This run uses the ASAP7 PDK with modified .lib files. The gates' delay, capacitance and power values were changed, so the results differ from those of the original ASAP7. The other PDK files (.lef, .gds, wire RC) are unchanged.

[src/rtl/fb_vga_reader.sv]
// fb_vga_reader: turns VGA 640x480 timing into 2x2-replicated reads of a 320x240 RGB565
// frame buffer and drives RGB444 to the pins, with sync/DE delayed to line up with the pixels.
// Latency: the read strobe is 1 cycle after the input; video, sync and DE are 2+READ_LATENCY
// cycles after the input. No backpressure: the pixel stream is free-running.
//
// Ports:
//   clk, reset            pixel clock, synchronous active-high reset
//   de_in/hsync_in/       incoming VGA timing and pixel coordinates
//   vsync_in/x_in/y_in
//   rEn/rAddr/rData       frame-buffer read port; rData is valid READ_LATENCY cycles after rEn
//   r_out/g_out/b_out     RGB444 video, black outside fetched pixels
//   hsync_out/vsync_out/  timing delayed to match the video
//   de_out
//   frame_done            one-cycle pulse after the last active line of a frame
//   test_mode             only with FB_READER_TEST_PATTERN_EN: 8 vertical colour bars, no reads
//
// Optional build macro: FB_READER_TEST_PATTERN_EN adds test_mode and the colour-bar generator.

module fb_vga_reader #(
  parameter int IMG_WIDTH    = 320,
  parameter int IMG_HEIGHT   = 240,
  parameter int READ_LATENCY = 1,
  parameter bit SYNC_IDLE    = 1'b1
) (
  input  logic        clk,
  input  logic        reset,
  input  logic        de_in,
  input  logic        hsync_in,
  input  logic        vsync_in,
  input  logic [9:0]  x_in,
  input  logic [9:0]  y_in,
  output logic        rEn,
  output logic [16:0] rAddr,
  input  logic [15:0] rData,
`ifdef FB_READER_TEST_PATTERN_EN
  input  logic        test_mode,
`endif
  output logic [3:0]  r_out,
  output logic [3:0]  g_out,
  output logic [3:0]  b_out,
  output logic        hsync_out,
  output logic        vsync_out,
  output logic        de_out,
  output logic        frame_done
);

  // Delay-line depth: the read stage plus the memory latency.
  localparam int          DL        = 1 + READ_LATENCY;
  localparam logic [9:0]  X_LIMIT   = 10'(2 * IMG_WIDTH);
  localparam logic [9:0]  Y_LIMIT   = 10'(2 * IMG_HEIGHT);
  localparam logic [9:0]  Y_LAST    = 10'(2 * IMG_HEIGHT - 1);
  localparam logic [16:0] LINE_STEP = 17'(IMG_WIDTH);

  logic        armed;      // low after reset until de_in has been seen low once
  logic        de_prev;    // gated DE from the previous cycle
  logic [9:0]  last_y;     // row of the most recent active pixel
  logic [16:0] line_base;  // frame-buffer address of the current source line

  logic        eff_de;
  logic        in_range;
  logic        frame_start;
  logic        fetch;
  logic        line_end;
  logic        tm;
  logic [16:0] base_now;

  logic [DL-1:0] de_d;
  logic [DL-1:0] hs_d;
  logic [DL-1:0] vs_d;
  logic [DL-1:0] ren_d;

  // rData bits dropped by the 565 -> 444 truncation.
  logic unused_rdata_bits;
  assign unused_rdata_bits = ^{rData[11], rData[6:5], rData[0]};

`ifdef FB_READER_TEST_PATTERN_EN
  assign tm = test_mode;
`else
  assign tm = 1'b0;
`endif

  always_comb begin
    // Reset mid-line: a partial line is ignored until DE has been seen low.
    eff_de      = de_in & armed;
    in_range    = (x_in < X_LIMIT) & (y_in < Y_LIMIT);
    frame_start = eff_de & (x_in == 10'd0) & (y_in == 10'd0);
    fetch       = eff_de & in_range & ~tm;
    line_end    = de_prev & ~eff_de;
    // The re-seeding pixel itself must already use base 0, since line_base is
    // still one line past the end of the previous frame at that moment.
    base_now    = frame_start ? 17'd0 : line_base;
  end

  // Line tracking and read-address stage.
  always_ff @(posedge clk) begin
    if (reset) begin
      armed      <= 1'b0;
      de_prev    <= 1'b0;
      last_y     <= 10'd0;
      line_base  <= 17'd0;
      rEn        <= 1'b0;
      rAddr      <= 17'd0;
      frame_done <= 1'b0;
    end else begin
      armed   <= armed | ~de_in;
      de_prev <= eff_de;
      if (eff_de) begin
        last_y <= y_in;
      end

      // Each source line is shown on two VGA rows; only the odd row advances.
      if (frame_start) begin
        line_base <= 17'd0;
      end else if (line_end && last_y[0]) begin
        line_base <= line_base + LINE_STEP;
      end

      rEn <= fetch;
      if (fetch) begin
        rAddr <= base_now + {8'd0, x_in[9:1]};
      end

      frame_done <= line_end & (last_y == Y_LAST);
    end
  end

  // Timing delay line. Stage 0 loads alongside rEn, so the last stage lines up
  // with rData.
  always_ff @(posedge clk) begin
    if (reset) begin
      de_d  <= '0;
      ren_d <= '0;
      hs_d  <= {DL{SYNC_IDLE}};
      vs_d  <= {DL{SYNC_IDLE}};
    end else begin
      de_d  <= {de_d[DL-2:0], eff_de};
      ren_d <= {ren_d[DL-2:0], fetch};
      hs_d  <= {hs_d[DL-2:0], hsync_in};
      vs_d  <= {vs_d[DL-2:0], vsync_in};
    end
  end

`ifdef FB_READER_TEST_PATTERN_EN
  logic [9:0]    x_d [DL];
  logic [DL-1:0] tm_d;

  always_ff @(posedge clk) begin
    if (reset) begin
      for (int i = 0; i < DL; i++) begin
        x_d[i] <= 10'd0;
      end
      tm_d <= '0;
    end else begin
      x_d[0] <= x_in;
      for (int i = 1; i < DL; i++) begin
        x_d[i] <= x_d[i-1];
      end
      tm_d <= {tm_d[DL-2:0], tm};
    end
  end

  // Eight bars, 80 VGA columns each.
  function automatic logic [11:0] bar_colour(input logic [9:0] col);
    if (col < 10'd80)       return 12'hFFF;
    else if (col < 10'd160) return 12'hFF0;
    else if (col < 10'd240) return 12'h0FF;
    else if (col < 10'd320) return 12'h0F0;
    else if (col < 10'd400) return 12'hF0F;
    else if (col < 10'd480) return 12'hF00;
    else if (col < 10'd560) return 12'h00F;
    else                    return 12'h000;
  endfunction
`endif

  // Output stage.
  always_ff @(posedge clk) begin
    if (reset) begin
      r_out     <= 4'd0;
      g_out     <= 4'd0;
      b_out     <= 4'd0;
      de_out    <= 1'b0;
      hsync_out <= SYNC_IDLE;
      vsync_out <= SYNC_IDLE;
    end else begin
      de_out    <= de_d[DL-1];
      hsync_out <= hs_d[DL-1];
      vsync_out <= vs_d[DL-1];
      if (ren_d[DL-1]) begin
        r_out <= rData[15:12];
        g_out <= rData[10:7];
        b_out <= rData[4:1];
`ifdef FB_READER_TEST_PATTERN_EN
      end else if (tm_d[DL-1] && de_d[DL-1]) begin
        {r_out, g_out, b_out} <= bar_colour(x_d[DL-1]);
`endif
      end else begin
        r_out <= 4'd0;
        g_out <= 4'd0;
        b_out <= 4'd0;
      end
    end
  end

endmodule

[config.mk]
export PLATFORM = asap7
export DESIGN_NAME = fb_vga_reader
export DESIGN_NICKNAME = d
export VERILOG_FILES = /design/src/rtl/fb_vga_reader.sv
export SDC_FILE = /design/constraint.sdc
export NUM_CORES = 1
export LEC_CHECK = 0
export BUFFER_PORTS_ARGS = -buffer_cell BUFx2_ASAP7_75t_R
export CAP_MARGIN = 20
export CELL_PAD_IN_SITES_DETAIL_PLACEMENT = 1
export CELL_PAD_IN_SITES_GLOBAL_PLACEMENT = 1
export CORE_UTILIZATION = 42
export CORNER = WC
export DETAILED_ROUTE_END_ITERATION = 16
export PLACE_DENSITY = 0.91
export SLEW_MARGIN = 20
export SYNTH_ARGS = -nofsm -noshare
export SYNTH_HDL_FRONTEND = slang
export SYNTH_SLANG_ARGS = --single-unit
export WC_NLDM_LIB_FILES = /design/modified/asap7sc7p5t_AO_RVT_SS_nldm_211120.lib /design/modified/asap7sc7p5t_INVBUF_RVT_SS_nldm_220122.lib /design/modified/asap7sc7p5t_OA_RVT_SS_nldm_211120.lib /design/modified/asap7sc7p5t_SIMPLE_RVT_SS_nldm_211120.lib /design/modified/asap7sc7p5t_SEQ_RVT_SS_nldm_220123.lib
[constraint.sdc]
# times in ps, capacitances in fF
create_clock -name clk -period 360 [get_ports clk]
set_clock_uncertainty 15 [all_clocks]
set_input_delay 18 -clock clk [delete_from_list [all_inputs] [get_ports clk]]
set_output_delay 18 -clock clk [all_outputs]
set_load 1 [all_outputs]
[asap7_excerpts/config.mk]
# Some lines of asap7/config.mk
# A value set with ?= is a default, which the design's own settings replace.
export DONT_USE_CELLS          = *x1p*_ASAP7* *xp*_ASAP7*
export DONT_USE_CELLS          += SDF* ICG*
export PLACE_DENSITY ?= 0.60
export MIN_ROUTING_LAYER       ?= M2
export MIN_CLK_ROUTING_LAYER   ?= M4
export MAX_ROUTING_LAYER       ?= M7
[asap7_excerpts/tech.lef]
# Some lines of asap7/lef/asap7_tech_1x_201209.lef
LAYER M1
  TYPE ROUTING ;
  DIRECTION VERTICAL ;
  PITCH 0.036 ;
  WIDTH 0.018 ;
END M1
LAYER M2
  TYPE ROUTING ;
  DIRECTION HORIZONTAL ;
  WIDTH 0.018 ;
  PITCH 0.045 0.036 ;
END M2
LAYER M3
  TYPE ROUTING ;
  DIRECTION VERTICAL ;
  PITCH 0.036 ;
  WIDTH 0.018 ;
END M3
LAYER M4
  TYPE ROUTING ;
  DIRECTION HORIZONTAL ;
  PITCH 0.048 ;
  WIDTH 0.024 ;
END M4
LAYER M5
  TYPE ROUTING ;
  DIRECTION VERTICAL ;
  PITCH 0.048 ;
  WIDTH 0.024 ;
END M5
LAYER M6
  TYPE ROUTING ;
  DIRECTION HORIZONTAL ;
  PITCH 0.064 ;
  WIDTH 0.032 ;
END M6
LAYER M7
  TYPE ROUTING ;
  DIRECTION VERTICAL ;
  PITCH 0.064 ;
  WIDTH 0.032 ;
  TYPE ROUTING ;
  DIRECTION VERTICAL ;
END M7
# Some lines of asap7/lef/asap7sc7p5t_28_R_1x_220121a.lef
SITE asap7sc7p5t
  CLASS CORE ;
  SIZE 0.054 BY 0.270 ;
END asap7sc7p5t
[asap7_excerpts/setRC.tcl]
# Some lines of asap7/setRC.tcl
# Resistance in kohm and capacitance in fF, per um of wire. Final timing uses extracted values instead.
set_layer_rc -layer M2 -resistance 4.62311E-02 -capacitance 1.84542E-01
set_layer_rc -layer M3 -resistance 3.63251E-02 -capacitance 1.53955E-01
set_layer_rc -layer M4 -resistance 2.03083E-02 -capacitance 1.89434E-01
set_layer_rc -layer M5 -resistance 1.93005E-02 -capacitance 1.71593E-01
set_layer_rc -layer M6 -resistance 1.18619E-02 -capacitance 1.76146E-01
set_layer_rc -layer M7 -resistance 1.25311E-02 -capacitance 1.47030E-01
set_wire_rc -signal -resistance 3.23151E-02 -capacitance 1.73323E-01
set_wire_rc -clock -resistance 5.13971E-02 -capacitance 1.44549E-01
[asap7_excerpts/modified/cells.lib]
/* modified .lib (not the original values) */
/* An excerpt, not the whole library; the values are the modified ones that the flow read. It holds,
   for a selection of cell families, the type with the most total area after synthesis of the first
   run. Some cells of the worst setup path after synthesis of the first run are included. Delay
   tables are given for some arcs of that path, cut to the rows and columns near its slews and
   loads. Where several tables fit an arc's edges, the slowest sets its delay; tables that set no
   delay on this path are left out. Further tables are examples, with their first few index points
   only. All files have the units and conditions of the first. Other cells, attributes and tables
   are omitted. */
/* /design/modified/asap7sc7p5t_AO_RVT_SS_nldm_211120.lib (modified) */
library (asap7sc7p5t_AO_RVT_SS_nldm_211120) {
  delay_model : table_lookup;
  capacitive_load_unit (1,ff);
  leakage_power_unit : "1pW";
  time_unit : "1ps";
  voltage_unit : "1V";
  nom_voltage : 0.63;
  lu_table_template (delay_template_7x7_x1) {
    variable_1 : input_net_transition;
    variable_2 : total_output_net_capacitance;
  }
  cell (AO21x1_ASAP7_75t_R) {
    area : 0.08748;
    pin (Y) {
      direction : output;
      function : "(A1 * A2) + (B)";
      max_capacitance : 46.08;
      timing () {
        related_pin : "B";
        timing_sense : positive_unate;
        timing_type : combinational;
        when : "(!A1 * A2)";
        cell_fall (delay_template_7x7_x1) {
          index_1 ("10, 20, 40");
          index_2 ("0.72, 1.44");
          values ( \
            "24.7429, 28.2554", \
            "26.5245, 30.0457", \
            "30.1016, 33.6246" \
          );
        }
      }
    }
    pin (A1) {
      direction : input;
      capacitance : 0.499071;
      rise_capacitance : 0.499071;
      fall_capacitance : 0.491848;
    }
    pin (A2) {
      direction : input;
      capacitance : 0.512404;
      rise_capacitance : 0.512174;
      fall_capacitance : 0.512404;
    }
    pin (B) {
      direction : input;
      capacitance : 0.513267;
      rise_capacitance : 0.509581;
      fall_capacitance : 0.513267;
    }
  }
  cell (AO221x1_ASAP7_75t_R) {
    area : 0.1458;
    leakage_power () {
      value : 1692.39;
    }
    pin (Y) {
      direction : output;
      function : "(A1 * A2) + (B1 * B2) + (C)";
      max_capacitance : 46.08;
    }
    pin (A1) {
      direction : input;
      capacitance : 0.42404;
      rise_capacitance : 0.421289;
      fall_capacitance : 0.42404;
    }
    pin (A2) {
      direction : input;
      capacitance : 0.392528;
      rise_capacitance : 0.391646;
      fall_capacitance : 0.392528;
    }
    pin (B1) {
      direction : input;
      capacitance : 0.469146;
      rise_capacitance : 0.469039;
      fall_capacitance : 0.469146;
    }
    pin (B2) {
      direction : input;
      capacitance : 0.437529;
      rise_capacitance : 0.437529;
      fall_capacitance : 0.433561;
    }
    pin (C) {
      direction : input;
      capacitance : 0.434458;
      rise_capacitance : 0.430394;
      fall_capacitance : 0.434458;
    }
  }
}
/* /design/modified/asap7sc7p5t_INVBUF_RVT_SS_nldm_220122.lib (modified) */
library (asap7sc7p5t_INVBUF_RVT_SS_nldm_211120) {
  lu_table_template (delay_template_7x7_x1) {
    variable_1 : input_net_transition;
    variable_2 : total_output_net_capacitance;
  }
  cell (BUFx2_ASAP7_75t_R) {
    area : 0.0729;
    leakage_power () {
      value : 1225.84;
    }
    pin (Y) {
      direction : output;
      function : "A";
      max_capacitance : 92.16;
      timing () {
        related_pin : "A";
        timing_sense : positive_unate;
        timing_type : combinational;
        cell_fall (delay_template_7x7_x1) {
          index_1 ("10, 20");
          index_2 ("1.44, 2.88, 5.76, 11.52");
          values ( \
            "18.779, 21.7436, 26.8065, 36.0714", \
            "21.0934, 24.0685, 29.1246, 38.4059" \
          );
        }
      }
    }
    pin (A) {
      direction : input;
      capacitance : 0.653385;
      rise_capacitance : 0.653385;
      fall_capacitance : 0.653224;
    }
  }
  cell (INVx1_ASAP7_75t_R) {
    area : 0.04374;
    leakage_power () {
      value : 742.516;
    }
    pin (Y) {
      direction : output;
      function : "!A";
      max_capacitance : 46.08;
      timing () {
        related_pin : "A";
        timing_sense : negative_unate;
        timing_type : combinational;
        cell_rise (delay_template_7x7_x1) {
          index_1 ("5, 10");
          index_2 ("0.72, 1.44");
          values ( \
            "7.05458, 10.3825", \
            "8.3109, 11.6618" \
          );
        }
      }
    }
    pin (A) {
      direction : input;
      capacitance : 0.567191;
      rise_capacitance : 0.567191;
      fall_capacitance : 0.56655;
    }
  }
}
/* /design/modified/asap7sc7p5t_OA_RVT_SS_nldm_211120.lib (modified) */
library (asap7sc7p5t_OA_RVT_SS_nldm_211120) {
  lu_table_template (delay_template_7x7_x1) {
    variable_1 : input_net_transition;
    variable_2 : total_output_net_capacitance;
  }
  power_lut_template (power_template_7x7_x1) {
    variable_1 : input_transition_time;
    variable_2 : total_output_net_capacitance;
  }
  cell (OA211x2_ASAP7_75t_R) {
    area : 0.11664;
    leakage_power () {
      value : 2020.25;
    }
    pin (Y) {
      direction : output;
      function : "(A1 * B * C) + (A2 * B * C)";
      max_capacitance : 92.16;
      timing () {
        related_pin : "A1";
        timing_sense : positive_unate;
        timing_type : combinational;
        cell_rise (delay_template_7x7_x1) {
          index_1 ("5, 10, 20");
          index_2 ("1.44, 2.88, 5.76");
          values ( \
            "24.9704, 29.2765, 36.4847", \
            "25.8861, 30.1817, 37.3986", \
            "27.8406, 32.1487, 39.353" \
          );
        }
      }
      internal_power () {
        related_pin : "C";
        when : "(!A1 * A2 * B)";
        rise_power (power_template_7x7_x1) {
          index_1 ("5, 10, 20");
          index_2 ("1.44, 2.88, 5.76");
          values ( \
            "0.144204, 0.147983, 0.153356", \
            "0.143526, 0.147316, 0.152739", \
            "0.142332, 0.146423, 0.15177" \
          );
        }
      }
    }
    pin (A1) {
      direction : input;
      capacitance : 0.615424;
      rise_capacitance : 0.612073;
      fall_capacitance : 0.615424;
    }
    pin (A2) {
      direction : input;
      capacitance : 0.654708;
      rise_capacitance : 0.654708;
      fall_capacitance : 0.654096;
    }
    pin (B) {
      direction : input;
      capacitance : 0.496321;
      rise_capacitance : 0.496321;
      fall_capacitance : 0.489512;
    }
    pin (C) {
      direction : input;
      capacitance : 0.510212;
      rise_capacitance : 0.510212;
      fall_capacitance : 0.500846;
    }
  }
}
/* /design/modified/asap7sc7p5t_SIMPLE_RVT_SS_nldm_211120.lib (modified) */
library (asap7sc7p5t_SIMPLE_RVT_SS_nldm_211120) {
  lu_table_template (delay_template_7x7_x1) {
    variable_1 : input_net_transition;
    variable_2 : total_output_net_capacitance;
  }
  power_lut_template (power_template_7x7_x1) {
    variable_1 : input_transition_time;
    variable_2 : total_output_net_capacitance;
  }
  cell (AND2x2_ASAP7_75t_R) {
    area : 0.08748;
    leakage_power () {
      value : 2371.38;
    }
    pin (Y) {
      direction : output;
      function : "(A * B)";
      max_capacitance : 92.16;
      timing () {
        related_pin : "B";
        timing_sense : positive_unate;
        timing_type : combinational;
        cell_rise (delay_template_7x7_x1) {
          index_1 ("5, 10, 20");
          index_2 ("1.44, 2.88");
          values ( \
            "26.3173, 31.6605", \
            "27.8637, 33.2048", \
            "30.8907, 36.2172" \
          );
        }
      }
    }
    pin (A) {
      direction : input;
      capacitance : 0.536995;
      rise_capacitance : 0.536995;
      fall_capacitance : 0.524585;
    }
    pin (B) {
      direction : input;
      capacitance : 0.588466;
      rise_capacitance : 0.587866;
      fall_capacitance : 0.588466;
    }
  }
  cell (FAx1_ASAP7_75t_R) {
    area : 0.20412;
    leakage_power () {
      value : 1954.37;
    }
    pin (CON) {
      direction : output;
      function : "(!A * !B) + (!A * !CI) + (!B * !CI)";
      max_capacitance : 46.08;
      timing () {
        related_pin : "A";
        timing_sense : negative_unate;
        timing_type : combinational;
        cell_rise (delay_template_7x7_x1) {
          index_1 ("5, 10, 20");
          index_2 ("0.72, 1.44");
          values ( \
            "25.8314, 34.0952", \
            "27.3404, 35.6294", \
            "30.0056, 38.3241" \
          );
        }
      }
    }
    pin (SN) {
      direction : output;
      function : "(A * B * !CI) + (A * !B * CI) + (!A * B * CI) + (!A * !B * !CI)";
      max_capacitance : 46.08;
    }
    pin (A) {
      direction : input;
      capacitance : 2.3708;
      rise_capacitance : 2.3708;
      fall_capacitance : 2.36615;
    }
    pin (B) {
      direction : input;
      capacitance : 2.59408;
      rise_capacitance : 2.59264;
      fall_capacitance : 2.59408;
    }
    pin (CI) {
      direction : input;
      capacitance : 1.9685;
      rise_capacitance : 1.96201;
      fall_capacitance : 1.9685;
    }
  }
  cell (NAND2x1_ASAP7_75t_R) {
    area : 0.08748;
    leakage_power () {
      value : 581.343;
    }
    pin (Y) {
      direction : output;
      function : "(!A) + (!B)";
      max_capacitance : 46.08;
      timing () {
        related_pin : "A";
        timing_sense : negative_unate;
        timing_type : combinational;
        cell_rise (delay_template_7x7_x1) {
          index_1 ("5, 10");
          index_2 ("0.72, 1.44, 2.88");
          values ( \
            "15.2472, 20.0818, 29.5474", \
            "16.9219, 21.7981, 31.303" \
          );
        }
      }
      internal_power () {
        related_pin : "B";
        rise_power (power_template_7x7_x1) {
          index_1 ("5, 10");
          index_2 ("0.72, 1.44, 2.88");
          values ( \
            "0.0929004, 0.0958062, 0.09792", \
            "0.089085, 0.0927234, 0.0952434" \
          );
        }
      }
    }
    pin (A) {
      direction : input;
      capacitance : 1.01739;
      rise_capacitance : 1.01739;
      fall_capacitance : 0.981662;
    }
    pin (B) {
      direction : input;
      capacitance : 1.01689;
      rise_capacitance : 1.01679;
      fall_capacitance : 1.01689;
    }
  }
  cell (NOR2x1_ASAP7_75t_R) {
    area : 0.08748;
    leakage_power () {
      value : 811.518;
    }
    pin (Y) {
      direction : output;
      function : "(!A * !B)";
      max_capacitance : 46.08;
      timing () {
        related_pin : "A";
        timing_sense : negative_unate;
        timing_type : combinational;
        cell_rise (delay_template_7x7_x1) {
          index_1 ("5, 10, 20");
          index_2 ("0.72, 1.44");
          values ( \
            "11.5741, 15.4337", \
            "12.9287, 16.817", \
            "15.2738, 19.1911" \
          );
        }
      }
    }
    pin (A) {
      direction : input;
      capacitance : 0.930803;
      rise_capacitance : 0.903961;
      fall_capacitance : 0.930803;
    }
    pin (B) {
      direction : input;
      capacitance : 0.946097;
      rise_capacitance : 0.946097;
      fall_capacitance : 0.944392;
    }
  }
  cell (OR3x1_ASAP7_75t_R) {
    area : 0.08748;
    leakage_power () {
      value : 1069.55;
    }
    pin (Y) {
      direction : output;
      function : "(A) + (B) + (C)";
      max_capacitance : 46.08;
      timing () {
        related_pin : "B";
        timing_sense : positive_unate;
        timing_type : combinational;
        cell_fall (delay_template_7x7_x1) {
          index_1 ("20, 40");
          index_2 ("1.44, 2.88, 5.76");
          values ( \
            "39.3773, 46.3292, 58.2705", \
            "42.7399, 49.6622, 61.6161" \
          );
        }
      }
    }
    pin (A) {
      direction : input;
      capacitance : 0.664507;
      rise_capacitance : 0.664507;
      fall_capacitance : 0.663611;
    }
    pin (B) {
      direction : input;
      capacitance : 0.618193;
      rise_capacitance : 0.610214;
      fall_capacitance : 0.618193;
    }
    pin (C) {
      direction : input;
      capacitance : 0.618823;
      rise_capacitance : 0.608013;
      fall_capacitance : 0.618823;
    }
  }
  cell (XOR2x2_ASAP7_75t_R) {
    area : 0.16038;
    leakage_power () {
      value : 3521.94;
    }
    pin (Y) {
      direction : output;
      function : "(A * !B) + (!A * B)";
      max_capacitance : 92.16;
      timing () {
        related_pin : "B";
        timing_sense : negative_unate;
        timing_type : combinational;
        when : "A";
        cell_rise (delay_template_7x7_x1) {
          index_1 ("10, 20, 40");
          index_2 ("1.44, 2.88");
          values ( \
            "39.8094, 44.5919", \
            "42.6334, 47.4198", \
            "47.9466, 52.7199" \
          );
        }
      }
    }
    pin (A) {
      direction : input;
      capacitance : 0.915035;
      rise_capacitance : 0.846188;
      fall_capacitance : 0.915035;
    }
    pin (B) {
      direction : input;
      capacitance : 0.973248;
      rise_capacitance : 0.973248;
      fall_capacitance : 0.964604;
    }
  }
}
/* /design/modified/asap7sc7p5t_SEQ_RVT_SS_nldm_220123.lib (modified) */
library (asap7sc7p5t_SEQ_RVT_SS_nldm_220123) {
  lu_table_template (delay_template_7x7) {
    variable_1 : input_net_transition;
    variable_2 : total_output_net_capacitance;
  }
  power_lut_template (passive_power_template_7x1) {
    variable_1 : input_transition_time;
  }
  cell (DFFHQNx1_ASAP7_75t_R) {
    area : 0.2916;
    leakage_power () {
      value : 1605.6;
    }
    pin (QN) {
      direction : output;
      function : "IQN";
      max_capacitance : 46.08;
      timing () {
        related_pin : "CLK";
        timing_sense : non_unate;
        timing_type : rising_edge;
        cell_fall (delay_template_7x7) {
          index_1 ("5, 10");
          index_2 ("0.72, 1.44, 2.88, 5.76");
          values ( \
            "44.1237, 49.441, 57.8108, 69.9962", \
            "45.284, 50.5985, 58.9767, 71.1654" \
          );
        }
      }
    }
    pin (CLK) {
      direction : input;
      capacitance : 0.5181;
      rise_capacitance : 0.518018;
      fall_capacitance : 0.5181;
      internal_power () {
        when : "(!D * !QN)";
        fall_power (passive_power_template_7x1) {
          index_1 ("5, 10");
          values ( \
            "0.315911, 0.314439" \
          );
        }
      }
    }
    pin (D) {
      direction : input;
      capacitance : 0.608682;
      rise_capacitance : 0.608682;
      fall_capacitance : 0.601642;
    }
    ff (IQN,IQNN) {
      clocked_on : "CLK";
      next_state : "!D";
    }
  }
}
The following results are with the modified .lib, not the original.
Word-level counts from Yosys, hierarchy flattened --
Index checks and enable logic that the tools add are counted.
Storage, ports and cells: word-level logic and storage cells 39, flip-flop bits (word level) 71, output and inout port bits 34
Operators by class: bitwise gates (word level) 11, reduce and logical (&&, ||, !) cells 5, add/sub/neg operators 2, mux-type cells 1, order comparisons 2, eq/ne operators 1
Operators by type and width (number):
- 10-bit zero test | 2
- 17-bit by 9-bit adder with 17-bit output | 1
- 17-bit by 9-bit adder with 17-bit output, second input constant | 1
- 17-bit 2-to-1 mux | 1
- 10-bit by 9-bit equality test with 1-bit output, second input constant | 1
- 10-bit less-than comparator, second input constant | 1
- 10-bit by 9-bit less-than comparator with 1-bit output, second input constant | 1
- 1-bit bitwise AND | 7
- 2-bit OR reduction | 2
- 1-bit inverter | 3
- 1-bit logical AND | 1
- 1-bit OR | 1

Longest topological paths before layout --
Gate-level depths: netlist of the first run.
depth after elaboration 5, gate-level depth with buffers 8

Worst setup path before layout of the first run --
OpenSTA, ideal clock, no wires.
kind register to register, from register last_y[0], to register line_base[13], slack 29.5 ps, required time 327.1 ps, data arrival time 297.6 ps, setup time 17.9 ps, cell stages (with the launch flop) 9, path buffers 2, cells stage by stage DFFHQNx1 OR2x2 AO21x1 BUFx2 AO21x1 BUFx2 OR3x1 XOR2x2 AND2x2
On the way: cells in the longest elaborated chain, start to end 1
RTL lines:
- start: declaration | RTL line 56 | logic [9:0] last_y;
- start signal: assignment | RTL line 108 | last_y <= y_in;
- 1-bit logical AND | RTL line 114 | end else if (line_end && last_y[0]) begin
- end signal: assignment | RTL line 115 | line_base <= line_base + LINE_STEP;
- end: declaration | RTL line 57 | logic [16:0] line_base;
Every way passes these cells. A chain may end at the register's enable or synchronous reset.

Worst setup path in the final report of the first run --
from register armed, to register rAddr[3]
On the way: cells in the longest elaborated chain, start to end 5, elaborated cells on any way between the ends 6, classes of those cells 1 x add/sub; 1 x mux; 4 x bitwise
RTL lines:
- start: declaration | RTL line 54 | logic armed;
- start signal: assignment | RTL line 105 | armed <= armed | ~de_in;
- 1-bit bitwise AND * | RTL line 84 | eff_de = de_in & armed;
- 1-bit bitwise AND (2 in series) | RTL line 86 | frame_start = eff_de & (x_in == 10'd0) & (y_in == 10'd0);
- 17-bit 2-to-1 mux | RTL line 91 | base_now = frame_start ? 17'd0 : line_base;
- 17-bit by 9-bit adder with 17-bit output | RTL line 120 | rAddr <= base_now + {8'd0, x_in[9:1]};
- end signal: assignment | RTL line 120
- end: declaration | RTL line 33 | output logic [16:0] rAddr,
Mark *: on every way between the ends. The rest lies on a longest branch, timed or not.

Cells and area after synthesis of the first run, for the excerpt's cell types --
Instances and area:
- DFFHQNx1 | number 63, area 18.371 um^2
- NAND2x1 | number 33, area 2.887 um^2
- OA211x2 | number 24, area 2.799 um^2
- INVx1 | number 50, area 2.187 um^2
- AND2x2 | number 18, area 1.575 um^2
- NOR2x1 | number 14, area 1.225 um^2
- BUFx2 | number 14, area 1.021 um^2
- OR3x1 | number 11, area 0.962 um^2
- XOR2x2 | number 6, area 0.962 um^2
- AO221x1 | number 2, area 0.292 um^2
- AO21x1 | number 3, area 0.262 um^2
- FAx1 | number 1, area 0.204 um^2
- other types (19) | number 63, area 7.086 um^2
- all cells | number 302, area 39.833 um^2

Worst setup path after synthesis of the first run, arc by arc --
OpenSTA, ideal clock, no wires.
Launch: kind register to register, clock arrival at the launching flip-flop 0.0 ps
Arc by arc:
- DFFHQNx1 | pins CLK to QN, edges rise to fall, input slew 0.0 ps, fanout 2, load capacitance 1.57 fF, arc delay 49.0 ps, arrival at the output 49.0 ps
- OR2x2 | pins B to Y, edges fall to fall, input slew 26.5 ps, fanout 1, load capacitance 0.51 fF, arc delay 28.9 ps, arrival at the output 77.9 ps
- AO21x1 | pins B to Y, edges fall to fall, input slew 10.1 ps, fanout 1, load capacitance 0.65 fF, arc delay 24.4 ps, arrival at the output 102.3 ps
- BUFx2 | pins A to Y, edges fall to fall, input slew 11.2 ps, fanout 7, load capacitance 5.73 fF, arc delay 27.0 ps, arrival at the output 129.4 ps
- AO21x1 | pins B to Y, edges fall to fall, input slew 22.6 ps, fanout 1, load capacitance 0.65 fF, arc delay 26.7 ps, arrival at the output 156.0 ps
- BUFx2 | pins A to Y, edges fall to fall, input slew 11.8 ps, fanout 7, load capacitance 5.97 fF, arc delay 27.6 ps, arrival at the output 183.6 ps
- OR3x1 | pins B to Y, edges fall to fall, input slew 23.4 ps, fanout 3, load capacitance 2.75 fF, arc delay 46.3 ps, arrival at the output 229.9 ps
- XOR2x2 | pins B to Y, edges fall to rise, input slew 29.8 ps, fanout 1, load capacitance 0.59 fF, arc delay 42.4 ps, arrival at the output 272.3 ps
- AND2x2 | pins B to Y, edges rise to rise, input slew 11.7 ps, fanout 1, load capacitance 0.61 fF, arc delay 25.3 ps, arrival at the output 297.6 ps
End of the path: data arrival time 297.6 ps, required time 327.1 ps, slack 29.5 ps

The following results are with the modified .lib, not the original.
==> out/metrics.cfg, run 1 <==
[status]
status = complete, no violations

[floorplanning]
die_h_um = 11.7
ioPinCount = 75
die_area_um2 = 138
core-area_um2 = 91.3
initial_core_util = 0.436
die_w_um = 11.7
rows = 35

[clock_network]
root_buffer = BUFx2
clk_pin_slew_ps = 40
numCtsBuffers = 9
cts_tree = built
cts.path.max_buffers = 2
clock_latency_ps = 64
cts_max_level = 3
ctsResizeCount = 0
clock_sinks = 63

[synth]
synthTopCellsByArea = DFFHQNx1, NAND2x1, OA211x2, INVx1, AND2x2
synth.avg_cell_area_um2 = 0.132
synthFlopType = DFFHQNx1
synth_commonest_cells = DFFHQNx1, INVx1, NAND2x1
ys_seq_elements = 63
netlist_instances = 302
yosys.area.top_type = DFFHQNx1
yosys_warnings = 1
synth_area_um2 = 39.8
ys_seq_area_frac = 0.461
synth_most_common_cell = DFFHQNx1
synth.distinct_cells = 31
async_flop_share = 0
synth.net_count = 344
post-synth-top-area-fraction = 0.461

[critical_path]
critPathSlowestCell = OR3x1
arrival_ps = 365
path_delay_family = simple AND/OR/NAND/NOR gates
rr_endpoint = rAddr[3]$_SDFFE_PP0P_
critical_path_buf_inv_count = 1
critPathMaxStageDelay_ps = 61
critPathMostFrequentCell = OR3x1
cp_num_cells = 5
worstSetupEndpointType = flop
cp-endpoint = rAddr[3]$_SDFFE_PP0P_
reg2reg_slack_ps = 28
cp.required_ps = 394
crit_chain = OR3x1 > OR3x1 > BUFx2 > NAND2x1 > OA211x2
crit_type = reg -> reg
reg2reg_depth = 5
start_kind = flop
critPathMaxFanout = 20
crit-reg2reg-launch = armed$_SDFF_PP0_
startpoint = armed$_SDFF_PP0_

[drt]
dr.pass1.iters = 4
routedWlPerCell_um = 2.01
drt-initial-drc-count = 91
drc = 0
routed_wl_um = 1060
vias_per_cell = 6.06
vias = 3189
antenna_left = 0

[hold_path]
hp-start = de_in
hold_path_class = in -> reg

[timing]
clock.fmax_mhz = 3020
fin_ws_ps = 28.5
grt_setup_unrepaired = no
fin_crit_sh = 0.921
final-setup-viol-count = 0
layout_min_cycle_time_ps = 332
slew_headroom = 0.659
hold_viol = 0
drv_slew = 0
worstMarginPinSlew_ps = 109
tns_ps = 0
whs_ps = 2.08

[pwr]
cellLeakagePower_uw = 0.527
ir_drop_mv = 1.81
combPwrFrac = 0.131
clkPwrFrac = 0.391
seqPwrFrac = 0.478
switching_share = 0.370
powerDensity_mw_per_mm2 = 4720
switchingPower_uw = 93.1
intPower_uw = 158

[layout]
num_antenna_cells = 0
area_growth_pct = 34.0
drive_above_1_share = 0.529
fillers = 695
finalNetCount = 493
multiInputGateArea_um2 = 18.0
fin_util = 0.584
area.sequential_um2 = 18.4

[placement]
place_ws_ps = 27.1
dpl.hpwl_um = 621
port_buffers = 70
gp_congestion = 0.559

[grt]
grt_overflow_total = 0
grt_usage = 0.0979
grt_pass1_wl_um = 1690
grt_pass1_vias = 3362
grt_max_degree = 29

[job]
drv_cap = 0

==> final cells by class <==
class | instances | share of cell area
Sequential cell | 63 | 0.344
Clock buffer | 11 | 0.0189
Inverter | 50 | 0.0410
Timing Repair Buffer | 155 | 0.212
Multi-Input combinational cell | 172 | 0.337
Clock inverter | 5 | 0.00847
Tap cell | 70 | 0.0383
==> metrics by stage <==
step	cells	instance area, um2	power, uW
final	526	53.4	252
after global routing	526	53.4	259
after CTS	526	53.4	249
after detailed placement	433	46.3	149
after global placement	433	46.3	148
after floorplan	302	39.8	139
==> worst min-delay path: cells and delay by family <==
family,cells,cell delay [ps]
buffers and inverters,4,56
AOI/OAI and AO/OA,1,24
==> logic make-up after synthesis <==
kind of cell	share of synthesized area
AO/OA/AOI/OAI	0.122
AND/OR/NAND/NOR	0.272
flip-flops	0.461
buffers and inverters	0.0871
adder cells (fa/ha/maj)	0.00512
XOR/XNOR	0.0531
==> worst min path at each step <==
stage | slack, ps | depth (start not counted) | to
3_5_place_dp | 32 | 1 | de_out$_SDFF_PP0_
4_1_cts | 3 | 5 | armed$_SDFF_PP0_
5_1_grt | 0.08 | 4 | last_y[4]$_SDFFE_PP0P_
3_3_place_gp | 32 | 1 | de_out$_SDFF_PP0_
6_report | 2 | 5 | armed$_SDFF_PP0_
2_1_floorplan | 5 | 1 | ren_d[0]$_SDFF_PP0_
==> layout by cell type (no fill, tap or decap), drive strengths merged <==
cell    netlist  routed
AO221         2       2
AO21          3       3
NOR3          2       2
AND4          3       3
NAND2        33      33
OA211        24      24
OA21          3       3
AO32          2       2
OR5           6       6
XOR2          6       6
XNOR2         7       7
DFFHQN       63      63
OA22          1       1
AND2         18      18
INV          50      55
OAI21         6       6
OR4           8       8
OR2           8       8
AOI21         1       1
OR3          11      11
BUF          17     166
FA            1       1
AND3         13      13
NOR2         14      14
==> metal layers <==
| metal | vias to the layer above | global-route usage | wire length, um |
|---|---|---|---|
| M7 | - | 0 | 0 |
| M6 | 0 | 0 | 0 |
| M5 | 0 | 0.0327 | 41 |
| M4 | 48 | 0.0286 | 95 |
| M3 | 170 | 0.220 | 553 |
| M2 | 1695 | 0.191 | 366 |
| M1 | 1276 | - | - |
==> flip-flops by register name (all words and copies together), names as in the netlist, 2 cells and up <==
register	flops
r_out	4
g_out	4
rAddr	17
line_base	11
b_out	4
vs_d	2
hs_d	2
de_d	2
ren_d	2
last_y	10
==> power groups by stage <==
stage	clock (uW)	combinational (uW)	sequential [uW]
3_3_place_gp	0	23.8	125
4_1_cts	97.3	31.9	120
2_1_floorplan	0	14.8	124
3_5_place_dp	0	24.1	125
5_1_grt	104	34.6	121
6_report	98.4	33.0	120
==> what timing repair did <==
item                                    in CTS  in global routing
endpoints found under the setup margin       0                  0
hold buffers                                77                  0
setup buffers                                0                  0
endpoints found under the hold margin       35                  0
Note: power is estimated with default switching activity, not from simulation.
==> run 2, diff against run 1 <==
--- a/config.mk
+++ b/config.mk
@@ -9,6 +9,7 @@
 export CAP_MARGIN = 20
 export CELL_PAD_IN_SITES_DETAIL_PLACEMENT = 1
 export CELL_PAD_IN_SITES_GLOBAL_PLACEMENT = 1
+export CORE_ASPECT_RATIO = 1.25
 export CORE_UTILIZATION = 42
 export CORNER = WC
 export DETAILED_ROUTE_END_ITERATION = 16
The following results are with the modified .lib, not the original.
==> out/metrics.cfg, run 2 (synthesized netlist as in run 1, its figures left out) <==
[clock_network]
cts_max_level = 3
root_buffer = BUFx4
numCtsBuffers = 9
clock_sinks = 63
clock_latency_ps = 60
cts.path.max_buffers = 2
cts_tree = built
ctsResizeCount = 0
clk_pin_slew_ps = 25

[pwr]
powerDensity_mw_per_mm2 = 4870
ir_drop_mv = 1.53
intPower_uw = 162
cellLeakagePower_uw = 0.514
switching_share = 0.374
seqPwrFrac = 0.468
switchingPower_uw = 96.8
combPwrFrac = 0.127
clkPwrFrac = 0.406

[critical_path]
worstSetupEndpointType = flop
start_kind = flop
rr_endpoint = line_base[13]$_SDFFE_PP0P_
crit_type = reg -> reg
crit_chain = OR2x2 > AO21x1 > AO21x1 > OR3x1 > XOR2x2 > AND2x2
critPathMaxStageDelay_ps = 58
reg2reg_depth = 6
critPathSlowestCell = DFFHQNx1
crit-reg2reg-launch = de_d[0]$_SDFF_PP0_
reg2reg_slack_ps = 34
critPathMostFrequentCell = AO21x1
critPathMaxFanout = 7
cp.required_ps = 391
arrival_ps = 357

[grt]
grt_max_degree = 25
grt_usage = 0.0954
grt_overflow_total = 0
grt_pass1_vias = 3293
grt_pass1_wl_um = 1620

[timing]
worstMarginPinSlew_ps = 115
final-setup-viol-count = 0
grt_setup_unrepaired = no
layout_min_cycle_time_ps = 326
slew_headroom = 0.640
clock.fmax_mhz = 3060
hold_viol = 0
drv_slew = 0
fin_crit_sh = 0.907
fin_ws_ps = 33.7
tns_ps = 0

[layout]
drive_above_1_share = 0.517
final_common_cell = BUFx2
largestRegisters = rAddr: 17 flops, line_base: 11 flops, last_y: 10 flops
num_antenna_cells = 0
top_register = rAddr
largest_reg_flops = 17
stdcell_area_um2 = 53.2
layout_common_cells = BUFx2, DFFHQNx1, INVx1, NAND2x1, OA211x2
finalNetCount = 482
area_growth_pct = 33.6

[hold_path]
worstHoldPathCells = 4
hold_path_class = in -> reg
hp-start = rData[7]
hold_end = g_out[0]$_SDFF_PP0_

[floorplanning]
rows = 40
initial_core_util = 0.427
core-area_um2 = 93.3
ioPinCount = 75
die_area_um2 = 138
die_w_um = 10.7
die_h_um = 12.9

[placement]
port_buffers = 70
place_ws_ps = 28.8
dpl.hpwl_um = 627
gp_congestion = 0.517
placed_cell_area_um2 = 46.7

[drt]
wl_m3_um = 573
m2_length_um = 344
routed_wl_um = 1040
antenna_left = 0
routedWlPerCell_um = 1.98
vias_per_cell = 5.93
vias = 3115
dr.pass1.iters = 4
m4_length_um = 84
drt-initial-drc-count = 48
drc = 0

[status]
status = complete, no violations

[job]
drv_cap = 0

-- run 2: worst max path at each step --
stage                     slack, ps  cells after the start                          to                       from
final                            34                      6  line_base[13]$_SDFFE_PP0P_         de_d[0]$_SDFF_PP0_
after global placement           31                      7   line_base[6]$_SDFFE_PP0P_                    x_in[9]
after CTS                        39                      6       rAddr[9]$_SDFFE_PP0P_  line_base[7]$_SDFFE_PP0P_
after detailed placement         29                      7   line_base[9]$_SDFFE_PP0P_                    x_in[9]
after global routing             26                      6      rAddr[16]$_SDFFE_PP0P_  line_base[7]$_SDFFE_PP0P_
after floorplan                  29                      8  line_base[13]$_SDFFE_PP0P_     last_y[0]$_SDFFE_PP0P_
-- run 2: through the flow --
step / power, uW / utilization / cells / hold WS (ps)
final: 259 / 0.570 / 525 / 3.64
after global routing: 266 / 0.570 / 525 / 2.39
after CTS: 257 / 0.570 / 525 / 2.72
after detailed placement: 149 / 0.500 / 444 / 32.2
after global placement: 148 / 0.500 / 444 / 32.6
after floorplan: 139 / - / 302 / 4.63
-- run 2: timing repair --
action                     4_1_cts  5_1_grt
setup endpoints to repair        0        0
setup buffers                    0        0
hold buffers                    65        0
hold endpoints to repair        35        0
-- run 2: worst max-delay path: cells and delay by family, from the launching register on --
family	cells	cell delay, ps
AOI/OAI and AO/OA	2	81
xor gates and xnor gates	1	44
and+or+nand+nor	3	111
DFF	1	58
-- run 2: area by class of cell --
| cell class | instances | area (um2) |
|---|---|---|
| Fill cell | 703 | 40.1 |
| Sequential cell | 63 | 18.4 |
| Multi-Input combinational cell | 172 | 18.0 |
| Timing Repair Buffer | 144 | 10.5 |
| Tap cell | 80 | 2.33 |
| Inverter | 50 | 2.19 |
| Clock buffer | 9 | 0.919 |
| Clock inverter | 7 | 0.875 |
-- run 2: layer usage --
metal  global-route usage  part of all wire  vias up
M1                      -                 -     1254
M2                  0.169              0.33     1657
M3                  0.224              0.55      163
M4                 0.0331             0.081       41
M5                 0.0328             0.037        0
M6                      0                 0        0
M7                      0                 0        -
-- run 2: power groups by stage --
stage / combinational (uW) / clock (uW) / sequential [uW]
global placement: 23.8 / 0 / 125
detailed placement: 24.2 / 0 / 125
global route: 34.6 / 110 / 121
CTS: 32.0 / 104 / 121
floorplan: 14.8 / 0 / 124
finish: 32.8 / 105 / 121
==> run 3, diff against run 2 <==
--- a/config.mk
+++ b/config.mk
@@ -13,7 +13,7 @@
 export CORE_UTILIZATION = 42
 export CORNER = WC
 export DETAILED_ROUTE_END_ITERATION = 16
-export PLACE_DENSITY = 0.91
+export PLACE_DENSITY = 0.81
 export SLEW_MARGIN = 20
 export SYNTH_ARGS = -nofsm -noshare
 export SYNTH_HDL_FRONTEND = slang
The following results are with the modified .lib, not the original.
==> out/metrics.cfg, run 3 (synthesized netlist as in run 1, its figures left out) <==
[layout]
finalNetCount = 482
largestRegisters = rAddr: 17 flops, line_base: 11 flops, last_y: 10 flops
largest_reg_flops = 17
layout_common_cells = BUFx2, DFFHQNx1, INVx1, NAND2x1, OA211x2
area_growth_pct = 33.3
num_antenna_cells = 0
instances_no_fill = 525
drive_above_1_share = 0.517
top_register = rAddr
final_common_cell = BUFx2

[pwr]
powerDensity_mw_per_mm2 = 4920
intPower_uw = 169
p_total_uw = 261
combPwrFrac = 0.125
switchingPower_uw = 91.5
seqPwrFrac = 0.463
ir_drop_mv = 1.63
cellLeakagePower_uw = 0.514
clkPwrFrac = 0.412
switching_share = 0.350

[drt]
drt-initial-drc-count = 41
drc = 0
vias_per_cell = 5.85
dr.pass1.iters = 3
antenna_left = 0
routed_wl_um = 966
routedWlPerCell_um = 1.84
vias = 3071

[floorplanning]
die_area_um2 = 138
rows = 40
core-area_um2 = 93.3
initial_core_util = 0.427
die_w_um = 10.7
die_h_um = 12.9
ioPinCount = 75

[clock_network]
clock_sinks = 63
cts.path.max_buffers = 2
cts_tree = built
root_buffer = BUFx4
clk_pin_slew_ps = 24
clock_latency_ps = 58
numCtsBuffers = 9
postCtsSetupRepairBufs = 0
cts_max_level = 3

[timing]
whs_ps = 4.81
drv_slew = 0
tns_ps = 0
grt_setup_unrepaired = no
layout_min_cycle_time_ps = 330
hold_viol = 0
fin_ws_ps = 30.0
slew_headroom = 0.653
fin_crit_sh = 0.917
worstMarginPinSlew_ps = 111
clock.fmax_mhz = 3030
final-setup-viol-count = 0

[critical_path]
crit-reg2reg-launch = line_base[7]$_SDFFE_PP0P_
critPathMaxFanout = 8
worstSetupEndpointType = flop
crit_chain = INVx1 > OA211x2 > AO221x1 > NAND2x1 > XNOR2x2 > OA211x2
start_kind = flop
cp.required_ps = 399
crit_type = reg -> reg
startpoint = line_base[7]$_SDFFE_PP0P_
critPathSlowestCell = DFFHQNx1
critPathMaxStageDelay_ps = 73
arrival_ps = 369
critPathMostFrequentCell = OA211x2

[grt]
grt_overflow_total = 0
grt_max_degree = 25
grt_pass1_wl_um = 1540
grt_usage = 0.0895
grt_pass1_vias = 3157

[hold_path]
hold_path_class = in -> reg
hp-start = rData[1]

[job]
drv_cap = 0

[placement]
dp.cells = 444
dpl.hpwl_um = 602
place_ws_ps = 29.6
gp_congestion = 0.525
port_buffers = 70

[status]
status = complete, no violations

[run 3: what timing repair did]
action                                 4_1_cts  5_1_grt
hold buffers                                65        0
setup endpoints to repair                    0        0
gates resized for setup                      0        0
endpoints found under the hold margin       35        0
[run 3: routing by layer]
metal,global-route usage,part of all wire,wire length [um],vias to the layer above
M6,0,0,0,0
M2,0.169,0.34,330,1631
M4,0.0274,0.087,84,43
M5,0.0395,0.046,44,0
M7,0,0,0,-
M3,0.198,0.52,506,143
M1,-,-,-,1254
[run 3: final timing paths]
check / slack [ps] / endpoint / depth (start not counted)
min: 5 / b_out[0]$_SDFF_PP0_ / 4
max reg2reg: 30 / rAddr[9]$_SDFFE_PP0P_ / 6
max: 30 / rAddr[9]$_SDFFE_PP0P_ / 6
min reg2reg: 32 / de_out$_SDFF_PP0_ / 1
[run 3: metrics by stage]
step | area [um2] | utilization
global route | 53.1 | 0.569
floorplan | 39.8 | -
finish | 53.1 | 0.569
global placement | 46.7 | 0.500
detailed placement | 46.7 | 0.500
CTS | 53.1 | 0.569
[run 3: power by group through the flow]
stage	Combinational (uW)	Sequential, uW	Clock, uW
6_report	32.6	121	108
5_1_grt	34.5	121	114
4_1_cts	32.0	121	108
3_5_place_dp	24.2	125	0
3_3_place_gp	24.0	125	0
2_1_floorplan	14.8	124	0
[run 3: layout make-up]
type                       instances  area (um2)
tap                               80        2.33
clock buffer                      11        1.27
timing repair buffer             144        10.5
clock inverter                     5       0.452
multi-input combinational        172        18.0
inverter                          50        2.19
sequential                        63        18.4
fill                             692        40.2
[run 3: worst max-delay path, delay by kind of cell (launching register included)]
kind	cells	cell delay, ps
buffers and inverters	1	19
AOI/OAI and AO/OA	3	126
xor gates and xnor gates	1	50
DFF	1	73
and+or+nand+nor	1	40
